<file path="src/rtl/alu_div.sv">
// Iterative radix-2 restoring divider: signed/unsigned quotient and remainder,
// with single-cycle early-outs for divide-by-zero and signed MIN / -1 overflow.
module alu_div #(
    parameter int DATA_W = 32
) (
    input  logic              clk,
    input  logic              reset_,
    input  logic              start,
    input  logic              signed_op,
    input  logic [DATA_W-1:0] dividend,
    input  logic [DATA_W-1:0] divisor,
    input  logic              cancel,
    output logic              busy,
    output logic              valid,
    output logic [DATA_W-1:0] quotient,
    output logic [DATA_W-1:0] remainder,
    output logic              dz,
    output logic              of
);

    localparam int CW = $clog2(DATA_W + 1);
    localparam logic [DATA_W-1:0] MIN = {1'b1, {(DATA_W-1){1'b0}}};

    typedef enum logic [1:0] {IDLE, DIV, FIX} state_t;

    state_t            state;
    logic [CW-1:0]     cnt;
    logic [DATA_W-1:0] rem, quo, dvs;
    logic              negq, negr;

    logic              a_neg, b_neg;
    logic [DATA_W-1:0] a_mag, b_mag;
    logic [DATA_W:0]   rem_sh;
    logic [DATA_W-1:0] diff;
    logic              ge;

    // Magnitudes as unsigned DATA_W values; |MIN| is exactly representable.
    always_comb begin
        a_neg  = signed_op & dividend[DATA_W-1];
        b_neg  = signed_op & divisor[DATA_W-1];
        a_mag  = a_neg ? (DATA_W'(0) - dividend) : dividend;
        b_mag  = b_neg ? (DATA_W'(0) - divisor)  : divisor;
        rem_sh = {rem, quo[DATA_W-1]};
        ge     = rem_sh >= {1'b0, dvs};
        // rem < dvs, so the true difference fits in DATA_W bits when ge is set
        diff   = rem_sh[DATA_W-1:0] - dvs;
    end

    always_ff @(posedge clk) begin
        if (!reset_) begin
            state     <= IDLE;
            cnt       <= '0;
            rem       <= '0;
            quo       <= '0;
            dvs       <= '0;
            negq      <= 1'b0;
            negr      <= 1'b0;
            busy      <= 1'b0;
            valid     <= 1'b0;
            quotient  <= '0;
            remainder <= '0;
            dz        <= 1'b0;
            of        <= 1'b0;
        end else begin
            valid <= 1'b0;
            case (state)
                IDLE: begin
                    if (start && !cancel) begin
                        if (divisor == '0) begin
                            valid     <= 1'b1;
                            dz        <= 1'b1;
                            of        <= 1'b0;
                            quotient  <= '1;
                            remainder <= dividend;
                        end else if (signed_op && dividend == MIN && divisor == '1) begin
                            valid     <= 1'b1;
                            dz        <= 1'b0;
                            of        <= 1'b1;
                            quotient  <= MIN;
                            remainder <= '0;
                        end else begin
                            state <= DIV;
                            busy  <= 1'b1;
                            cnt   <= '0;
                            rem   <= '0;
                            quo   <= a_mag;
                            dvs   <= b_mag;
                            negq  <= a_neg ^ b_neg;
                            negr  <= a_neg;
                        end
                    end
                end
                DIV: begin
                    if (cancel) begin
                        state <= IDLE;
                        busy  <= 1'b0;
                    end else begin
                        rem <= ge ? diff : rem_sh[DATA_W-1:0];
                        quo <= {quo[DATA_W-2:0], ge};
                        cnt <= cnt + 1'b1;
                        if (cnt == CW'(DATA_W - 1))
                            state <= FIX;
                    end
                end
                FIX: begin
                    state <= IDLE;
                    busy  <= 1'b0;
                    if (!cancel) begin
                        valid     <= 1'b1;
                        dz        <= 1'b0;
                        of        <= 1'b0;
                        quotient  <= negq ? (DATA_W'(0) - quo) : quo;
                        remainder <= negr ? (DATA_W'(0) - rem) : rem;
                    end
                end
                default: begin
                    state <= IDLE;
                    busy  <= 1'b0;
                end
            endcase
        end
    end

endmodule
</file>
<file path="config.mk">
export PLATFORM = asap7
export DESIGN_NAME = alu_div
export DESIGN_NICKNAME = d
export VERILOG_FILES = /design/src/rtl/alu_div.sv
export SDC_FILE = /design/constraint.sdc
export NUM_CORES = 1
export LEC_CHECK = 0
export BUFFER_PORTS_ARGS = -buffer_cell BUFx2_ASAP7_75t_R
export CAP_MARGIN = 20
export CELL_PAD_IN_SITES_DETAIL_PLACEMENT = 0
export CELL_PAD_IN_SITES_GLOBAL_PLACEMENT = 1
export CORE_ASPECT_RATIO = 0.5
export CORE_UTILIZATION = 52
export CORNER = WC
export CTS_BUF_LIST = BUFx4_ASAP7_75t_R BUFx8_ASAP7_75t_R BUFx16f_ASAP7_75t_R
export DETAILED_ROUTE_END_ITERATION = 7
export GPL_TIMING_DRIVEN = 0
export PLACE_DENSITY = 0.9
export SYNTH_ARGS = -nofsm -noshare
export SYNTH_HDL_FRONTEND = slang
export SYNTH_SLANG_ARGS = --single-unit
export TNS_END_PERCENT = 10
</file>
<file path="constraint.sdc">
# times in ps, capacitances in fF
create_clock -name clk -period 1650 [get_ports clk]
set_input_delay 330 -clock clk [delete_from_list [all_inputs] [get_ports clk]]
set_output_delay 330 -clock clk [all_outputs]
set_load 2 [all_outputs]
</file>
## Word level (Yosys, flattened, before mapping)

Index checks and enable logic that the tools add are counted.

- Muxes and demuxes: 55
- Reduce and logical (&&, ||, !) cells: 13
- Div/mod/pow operators: 0
- Bitwise gates (word level): 5
- Add/subtract/negate cells: 6
- Shift-type cells: 0
- Order comparisons: 1
- Equality and inequality tests: 13
- $mul: 0

Operators with widths:

| operator | count |
|---|---|
| $mux W32 | 21 |
| $pmux W32 S2 | 4 |
| $sub A1 B32 Y32 const A | 4 |
| $eq A32 B32 Y1 const B | 2 |
| $ge A33 B32 Y1 | 1 |
| $logic_not A32 Y1 | 1 |
| $sub A32 B32 Y32 | 1 |
| $mux W6 | 4 |
| $reduce_and A4 Y1 | 4 |
| $mux W1 | 15 |
| $ne A2 B2 Y1 const B | 6 |
| $pmux W6 S2 | 1 |
| $mux W2 | 5 |
| $pmux W1 S2 | 4 |
| $add A6 B1 Y6 const B | 1 |
| $eq A6 B5 Y1 const B | 1 |
| $ne A3 B3 Y1 const B | 2 |
| $reduce_and A5 Y1 | 1 |
| $pmux W2 S2 | 1 |
| $reduce_bool A2 Y1 | 2 |
| $logic_and A1 B1 Y1 | 3 |
| $and A1 B1 Y1 | 2 |
| $eq A2 B1 Y1 const B | 1 |
| $eq A2 B2 Y1 const B | 1 |
| 4 further kinds | 5 |

- Bits in registers: 174
- Bits in writable memories: 0
- Latch bits: 0
- Bits of input ports: 69
- Memory bits (read-only): 0
- Output and inout port bits: 68
- Memories: 0
- Word-level logic and storage cells: 106

## Longest topological paths before layout

Gate-level depths: netlist (run 1).

- Depth after elaboration: 7
- Depth in mapped cells: 13
- Mapped depth without buffers: 12

## Least setup slack after synthesis (run 1)

No wires, ideal clock.

- Path type: input to register
- Start: input port dividend[3]
- End: register quo[25]
- Stages: 11
- Data arrival time: 898.7 ps
- Path buffers: 2
- Setup slack: 724.0 ps
- Cells stage by stage: OR4x1 -> OR5x1 -> BUFx3 -> OR5x1 -> OR4x1 -> OA21x2 -> AO21x1 -> XOR2x2 -> AO21x1 -> OA211x2 -> BUFx3

- Cells in the longest elaborated chain, start to end: 6
- Elaborated cells between the ends (all ways): 11
- Those cells by class: add/sub: 1; eq/ne: 2; mux: 5; reduce/logical: 3

Ends and longest elaborated chain:

| item | RTL line | RTL |
|---|---|---|
| start, declared | 10 | `input logic [DATA_W-1:0] dividend,` |
| $sub A1 B32 Y32 | 41 | `a_mag = a_neg ? (DATA_W'(0) - dividend) : dividend;` |
| $mux W32 | 41 |  |
| $mux W32 | 75 | `end else if (signed_op && dividend == MIN && divisor == '1) begin` |
| $mux W32 | 69 | `if (divisor == '0) begin` |
| $mux W32 | 68 | `if (start && !cancel) begin` |
| $pmux W32 S2 | 66 | `case (state)` |
| end signal, assigned | 86 | `quo <= a_mag;` |
| end signal, assigned | 99 | `quo <= {quo[DATA_W-2:0], ge};` |
| end, declared | 28 | `logic [DATA_W-1:0] rem, quo, dvs;` |

Parallel ways exist; a longest one is shown, timed or not. The select of a mux whose other input is x is not followed.
A chain may end at the register's enable or synchronous reset.

## Worst setup path in the final report (run 1)

- Start: input port divisor[0]
- End: register remainder[20]

- Cells in the longest elaborated chain, start to end: 4
- Elaborated cells between the ends (all ways): 8
- Those cells by class: eq/ne: 2; mux: 3; reduce/logical: 3

Ends and longest elaborated chain:

| item | RTL line | RTL |
|---|---|---|
| start, declared | 11 | `input logic [DATA_W-1:0] divisor,` |
| $eq A32 B32 Y1 or $logic_not A32 Y1 (tied branches) | 75, 69 |  |
| $logic_and A1 B1 Y1 or $mux W32 (tied branches) | 75, 69 |  |
| $ne A3 B3 Y1 (no source line) or $mux W32 (tied branches) | -- |  |
| $reduce_and A4 Y1 (no source line) or $pmux W32 S2 (tied branches) | -- |  |
| end signal, assigned | 74 | `remainder <= dividend;` |
| end signal, assigned | 113 | `remainder <= negr ? (DATA_W'(0) - rem) : rem;` |
| end, declared | 16 | `output logic [DATA_W-1:0] remainder,` |

Parallel ways exist; a longest one is shown, timed or not. The select of a mux whose other input is x is not followed.

==> run_results.csv, run 1 <==
group,metric,value,unit
yosys,synth_area_per_cell,0.123,µm²
timing,totalNegativeSetupSlack,0,ps
setup_path,cp_max_fo,10,
power_and_ir_drop,pwr-share-seq,37.4,%
power_and_ir_drop,power_frac_comb,22.3,%
clock_network,clock_sinks,174,
floorplanning,die-width,29.7,µm
routing,drt-initial-drc-count,438,
timing,fin_crit_sh,56.2,%
yosys,synth_area,199,µm²
global_route,grtUsageTotal,12.9,%
clock_network,cts_tree,"done",
timing,min_period,928,ps
placed_design,dp_hpwl,4150,µm
clock_network,clockBufferDepth,2,
global_route,grt_max_degree,17,
clock_network,insertion_delay,119,ps
routing,vias,15818,
yosys,ys_seq_elements,174,
routing,viasPerCell,8.28,
timing,tightest_slew,115,ps
timing,rsz0062_at_grt,"no",
power_and_ir_drop,p_clk_share,40.2,%
cells_and_area,nNetsFinal,1842,
global_route,grt-ovfl-total,0,
global_route,grt_pass1_vias,14201,
routing,m2Wirelength,1940,µm
cells_and_area,area_delta_synth_final,10.8,%
routing,drt_first_pass_iters,4,
power_and_ir_drop,p_sw_share,26.6,%
routing,wirelength,5100,µm
timing,slew_headroom,64.0,%
outcome,status,"finished, final reports clean",
setup_path,critical_path_arrival,1028,ps
timing,slew_viol_final,0,
power_and_ir_drop,power_density,1310,mW/mm²
clock_network,cts_hold_buf,0,
worst_hold_path,hp-class,"flip-flop to flip-flop",
cells_and_area,seqCellArea,50.7,µm²
floorplanning,die_h,15.8,µm
timing,holdWs,99.0,ps
setup_path,startpoint_type,"input port",
floorplanning,rows,50,
power_and_ir_drop,ir_drop,697,µV
timing,clock_skew,10.8,ps
clock_network,path_clk_slew,21,ps
run,drv_cap,0,
floorplanning,initial_core_util,53.4,%
cells_and_area,multiInputGateArea,130,µm²
global_route,grt_first_pass_wirelength,7610,µm
cells_and_area,nFillCells,1986,
yosys,synthCells,1618,
floorplanning,fp.dieArea,470,µm²
routing,dr_wl_m3,2340,µm
setup_path,end_kind,"flip-flop",
routing,dr_wl_m4,658,µm
power_and_ir_drop,p_int,208,µW
floorplanning,core_area,373,µm²
clock_network,cts_root_buf,"BUFx8",
setup_path,criticalPathCategory,"input port to flip-flop",
routing,ant_nets,0,
routing,wl_per_cell,2.67,µm
floorplanning,io_pins,137,
yosys,yosysSeqAreaShare,25.5,%
timing,setup_violations,0,
yosys,async_flop_share,0,%
yosys,synth_top_flop_cell,"DFFHQNx1",
yosys,synthDistinctLibCells,39,
cells_and_area,drive_gt1_share,51.7,%
yosys,yosys.area.top_type_share,25.5,%
yosys,synth.area.top_cells,"DFFHQNx1, XNOR2x2, OA211x2",
power_and_ir_drop,switchingPower,76.5,µW
yosys,ys_warn_count,1,
clock_network,htreeDepth,4,
setup_path,worstPathRequired,1750,ps
placed_design,portBuffers,135,
placed_design,place_congestion,0.611,
yosys,yosysTopAreaCell,"DFFHQNx1",
power_and_ir_drop,p_leak,3.21,µW
clock_network,post_cts_resized,0,
cells_and_area,diodes,0,
timing,hold_viol_final,0,
clock_network,cts_buffers,17,
timing,max_freq,1.08,GHz
yosys,synthesis.nets,1688,
routing,drc,0,
clock_network,cts_setup_buffers,0,
-- stage by stage --
step / cells / util (%) / cell area, µm² / total power, µW / setup slack [ps]
after floorplan: 1618 / - / 199 / 163 / 724
after global placement: 1879 / 57.0 / 213 / 174 / 620
after detailed placement: 1879 / 57.0 / 213 / 174 / 615
after CTS: 1911 / 59.1 / 221 / 288 / 732
after global routing: 1911 / 59.1 / 221 / 294 / 711
final: 1911 / 59.1 / 221 / 288 / 722
-- final timing paths --
kind,startpoint,to,slack [ps],cells past startpoint
min reg2reg,cnt[5]$_SDFFE_PN0P_,state[1]$_SDFFE_PN0P_,99,1
min,cnt[5]$_SDFFE_PN0P_,state[1]$_SDFFE_PN0P_,99,1
max reg2reg,rem[0]$_SDFFE_PN0P_,remainder[21]$_SDFFE_PN0P_,931,10
max,divisor[0],remainder[20]$_SDFFE_PN0P_,722,13
-- routing by layer --
| layer | GRT usage, % | part of all wire [%] | vias up |
|---|---|---|---|
| M5 | 2.62 | 3.1 | 6 |
| M3 | 25.3 | 46 | 1123 |
| M1 | - | - | 5973 |
| M4 | 5.00 | 13 | 168 |
| M7 | 0 | 0 | - |
| M6 | 0 | 0.020 | 0 |
| M2 | 29.7 | 38 | 8548 |
-- cells in the final DEF, fill, tap and decap left out, types with 2 or more instances in the layout --
master and n:
BUFx3 2, AND5x1 16, AO22x1 9, XNOR2x2 115
AOI211x1 26, INVx6 2, AO31x2 3, OR2x2 39
AND3x1 76, BUFx2 309, NOR2x1 36, OR5x1 4
AO21x1 117, AOI21x1 7, AO211x2 3, DFFHQNx1 174
AO221x1 39, AND4x1 26, INVx5 2, OR4x1 15
OA211x2 131, BUFx8 5, AND2x2 113, INVx2 4
AO32x1 32, XOR2x2 65, NOR3x1 2, INVx1 122
NAND2x1 96, BUFx16f 19, OA31x2 16, NAND3x1 2
OAI22x1 3, MAJx2 7, OR3x1 49, OA21x2 85
OAI21x1 7
-- synth_stat cells (4+ instances only) --
cell,count
AND2x2,113
AND3x1,76
AND4x1,26
AND5x1,16
AO21x1,117
AO221x1,39
AO22x1,9
AO32x1,32
AOI211x1,26
AOI21x1,7
BUFx2,174
DFFHQNx1,174
INVx1,122
MAJx2,7
NAND2x1,96
NOR2x1,36
OA211x2,131
OA21x2,85
OA31x2,16
OAI21x1,7
OR2x2,39
OR3x1,49
OR4x1,15
OR5x1,4
XNOR2x2,115
XOR2x2,65
-- power groups by stage --
| stage | Combinational, µW | Sequential (µW) | Clock [µW] |
|---|---|---|---|
| after floorplan | 52.9 | 110 | 0 |
| after global placement | 63.0 | 111 | 0 |
| after detailed placement | 63.6 | 111 | 0 |
| after CTS | 63.8 | 108 | 116 |
| after global routing | 66.6 | 108 | 119 |
| final | 64.3 | 108 | 116 |
-- area by class of cell --
cell class              count  share of cell area, %
multi-input cells        1145                   59.0
flip-flops and latches    174                   23.0
plain buffers             176                   5.83
repair buffers            135                   4.46
clock buffers              24                   3.16
inverters                 123                   2.45
well taps                 126                   1.67
clock inverters             8                  0.423
-- critical path, stage by stage --
cell,delay [ps]
BUFx2,35
OR4x1,75
OR3x1,78
OR3x1,74
NOR2x1,67
OR2x2,58
NAND2x1,23
OA21x2,36
BUFx2,50
BUFx2,57
AO221x1,52
OA211x2,54
BUFx2,31
-- cell families (layout without fill, tap and decap cells) --
family | Yosys count | count (layout) | share of synthesized area (%)
AO/OA/AOI/OAI | 482 | 482 | 28.7
flip-flops | 174 | 174 | 25.5
adder cells (fa/ha/maj) | 8 | 8 | 0.564
buffers and inverters | 299 | 466 | 9.17
AND/OR/NAND/NOR | 474 | 474 | 21.6
XOR/XNOR | 181 | 181 | 14.6
-- flip-flops by register name, summed over array words and instances (netlist names) --
name       cells
remainder     32
dz             1
negr           1
of             1
quotient      32
dvs           32
busy           1
rem           32
cnt            6
state          2
negq           1
valid          1
quo           32
Power figures use the tool's default switching activity.
==> run 2, diff against run 1 <==
Settings changed: ABC_AREA from default to 1, CORE_UTILIZATION 52 to 43, PLACE_DENSITY 0.9 to 0.81.
Clock period 1650 ps to 850 ps, I/O delays scaled along.
==> run 2 against run 1 <==
Against the previous run:
- utilization decreased by 11 points
- highest routed layer unchanged
- critical endpoint is now rem[16]$_SDFFE_PN0P_
- clock skew decreased by 0.22 ps
- design area increased by 15%
- worst hold slack got worse by 14 ps
- register-to-register slack got worse by 680 ps
==> run_results.csv, run 2 <==
group,metric,value,unit
setup_path,worstPathRequired,937,ps
run,drv_cap,0,
cells_and_area,nNetsFinal,2252,
floorplanning,die-width,34.7,µm
clock_network,post_cts_resized,0,
clock_network,clockBufferDepth,2,
timing,slew_headroom,50.2,%
floorplanning,die_h,18.4,µm
yosys,synth_area,230,µm²
cells_and_area,diodes,0,
clock_network,cts_hold_buf,0,
power_and_ir_drop,power_density,2370,mW/mm²
timing,setup_violations,0,
clock_network,clock_sinks,174,
timing,tightest_slew,160,ps
yosys,synth.area.top_cells,"DFFHQNx1, AOI21x1, OAI21x1",
yosys,synthDistinctLibCells,43,
timing,totalNegativeSetupSlack,0,ps
clock_network,htreeDepth,4,
outcome,status,"finished, final reports clean",
setup_path,slowest_delay,118,ps
clock_network,insertion_delay,118,ps
yosys,synthesis.nets,2101,
routing,drt-initial-drc-count,266,
floorplanning,fp.dieArea,637,µm²
setup_path,critical_path_arrival,689,ps
setup_path,criticalPathCategory,"flip-flop to flip-flop",
clock_network,cts_buffers,17,
yosys,yosys.area.top_type_share,22.1,%
global_route,grt_pass1_vias,15637,
timing,clock_skew,10.5,ps
timing,max_freq,1.66,GHz
setup_path,crit_chain,"INVx1 > AND2x2 > AO21x1 > AO21x1 > OAI21x1 > NAND2x1 > AOI21x1 > BUFx6f > BUFx12f > OAI21x1 > AOI21x1",
routing,wirelength,6080,µm
floorplanning,core_area,529,µm²
floorplanning,io_pins,137,
yosys,synth_top_flop_cell,"DFFHQNx1",
routing,drc,0,
yosys,yosysSeqAreaShare,22.1,%
setup_path,end_kind,"flip-flop",
placed_design,place_congestion,0.648,
routing,ant_nets,0,
yosys,synth_area_per_cell,0.113,µm²
yosys,async_flop_share,0,%
yosys,ys_seq_elements,174,
floorplanning,initial_core_util,43.5,%
timing,hold_viol_final,0,
clock_network,cts_setup_buffers,0,
clock_network,path_clk_slew,21,ps
clock_network,cts_tree,"done",
power_and_ir_drop,ir_drop,1610,µV
power_and_ir_drop,p_leak,3.34,µW
yosys,yosysMostFrequentCell,"INVx1",
cells_and_area,area_delta_synth_final,10.1,%
setup_path,critPathSlowestCell,"DFFHQNx1",
routing,wl_per_cell,2.59,µm
global_route,grtUsageTotal,11.4,%
routing,drt_first_pass_iters,4,
timing,rsz0062_at_grt,"no",
timing,min_period,602,ps
worst_hold_path,hp-class,"flip-flop to flip-flop",
routing,viasPerCell,7.57,
yosys,yosysTopAreaCell,"DFFHQNx1",
global_route,grt-ovfl-total,0,
yosys,synthCells,2031,
cells_and_area,layout_commonest_cell,"INVx1",
cells_and_area,drive_gt1_share,28.4,%
cells_and_area,utilization,47.9,%
global_route,grt_first_pass_wirelength,8900,µm
setup_path,startpoint_type,"flip-flop",
yosys,ys_warn_count,1,
placed_design,portBuffers,132,
global_route,grt_max_degree,19,
routing,vias,17768,
floorplanning,rows,60,
yosys,synth_common_cells,"INVx1, AOI21x1, NAND2x1, DFFHQNx1, OAI21x1",
clock_network,cts_root_buf,"BUFx8",
setup_path,cp_max_fo,10,
placed_design,dp_hpwl,5080,µm
cells_and_area,final_cell_mix,"INVx1, AOI21x1, BUFx2",
timing,fin_crit_sh,70.8,%
timing,slew_viol_final,0,
[run 2: cell types whose count changed after synthesis, moves of 91 or more]
cell and change:
OAI21x1 +167, NOR2x1 +133, OA211x2 -130, INVx1 +165, AOI21x1 +263, BUFx2 -104
NAND2x1 +91
[run 2: final timing paths]
path	startpoint	to	slack, ps	cells past startpoint
setup / recovery	rem[7]$_SDFFE_PN0P_	rem[16]$_SDFFE_PN0P_	248	11
hold / removal	quo[3]$_SDFFE_PN0P_	quo[3]$_SDFFE_PN0P_	85	1
hold reg to reg	quo[3]$_SDFFE_PN0P_	quo[3]$_SDFFE_PN0P_	85	1
setup reg to reg	rem[7]$_SDFFE_PN0P_	rem[16]$_SDFFE_PN0P_	248	11
[run 2: kinds of logic (layout without fill, tap and decap cells)]
group                      after synthesis  after routing  synth area share (%)
buffers and inverters                  409            573                  10.1
adders and majority gates               13             13                 0.773
xor gates and xnor gates               125            125                  8.74
DFF                                    174            174                  22.1
and+or+nand+nor                        625            625                  25.5
AOI/OAI and AO/OA                      685            685                  32.8
[run 2: area by class of cell]
cell class | count | area (µm²)
fill | 2894 | 276
clock inverter | 13 | 3.41
buffer | 117 | 10.5
multi-input combinational | 1448 | 156
sequential | 174 | 50.7
timing repair buffer | 132 | 9.62
inverter | 292 | 12.9
clock buffer | 19 | 5.80
tap | 151 | 4.40
[run 2: layer usage]
layer | vias up | global-route usage (%) | wire [µm]
M7 | - | 0 | 0
M6 | 0 | 0 | 1
M5 | 5 | 2.23 | 166
M4 | 159 | 2.50 | 554
M3 | 927 | 22.7 | 2900
M2 | 9781 | 27.9 | 2450
M1 | 6896 | - | -
[run 2: where the power goes]
part	total, µW	leakage [µW]	switching [µW]	internal (µW)
Combinational	168	2.74	94.2	71.3
Clock	222	0.155	97.5	125
Sequential	210	0.452	9.65	200
[run 2: metrics by stage]
stage | hold slack, ps | cells | instance area, µm² | setup WS (ps) | total power [µW]
floorplan | 82.1 | 2031 | 230 | 241 | 356
global placement | 84.9 | 2314 | 244 | 151 | 383
detailed placement | 86.1 | 2314 | 244 | 153 | 384
CTS | 86.1 | 2346 | 253 | 254 | 601
global route | 88.3 | 2346 | 253 | 228 | 615
finish | 84.6 | 2346 | 253 | 248 | 600
[run 2: worst max-delay path: cells and delay by family, from the launching register on]
| kind | cells | cell delay, ps |
|---|---|---|
| AO/OA/AOI/OAI | 6 | 197 |
| buffers and inverters | 3 | 163 |
| flip-flops | 1 | 118 |
| AND/OR/NAND/NOR | 2 | 87 |
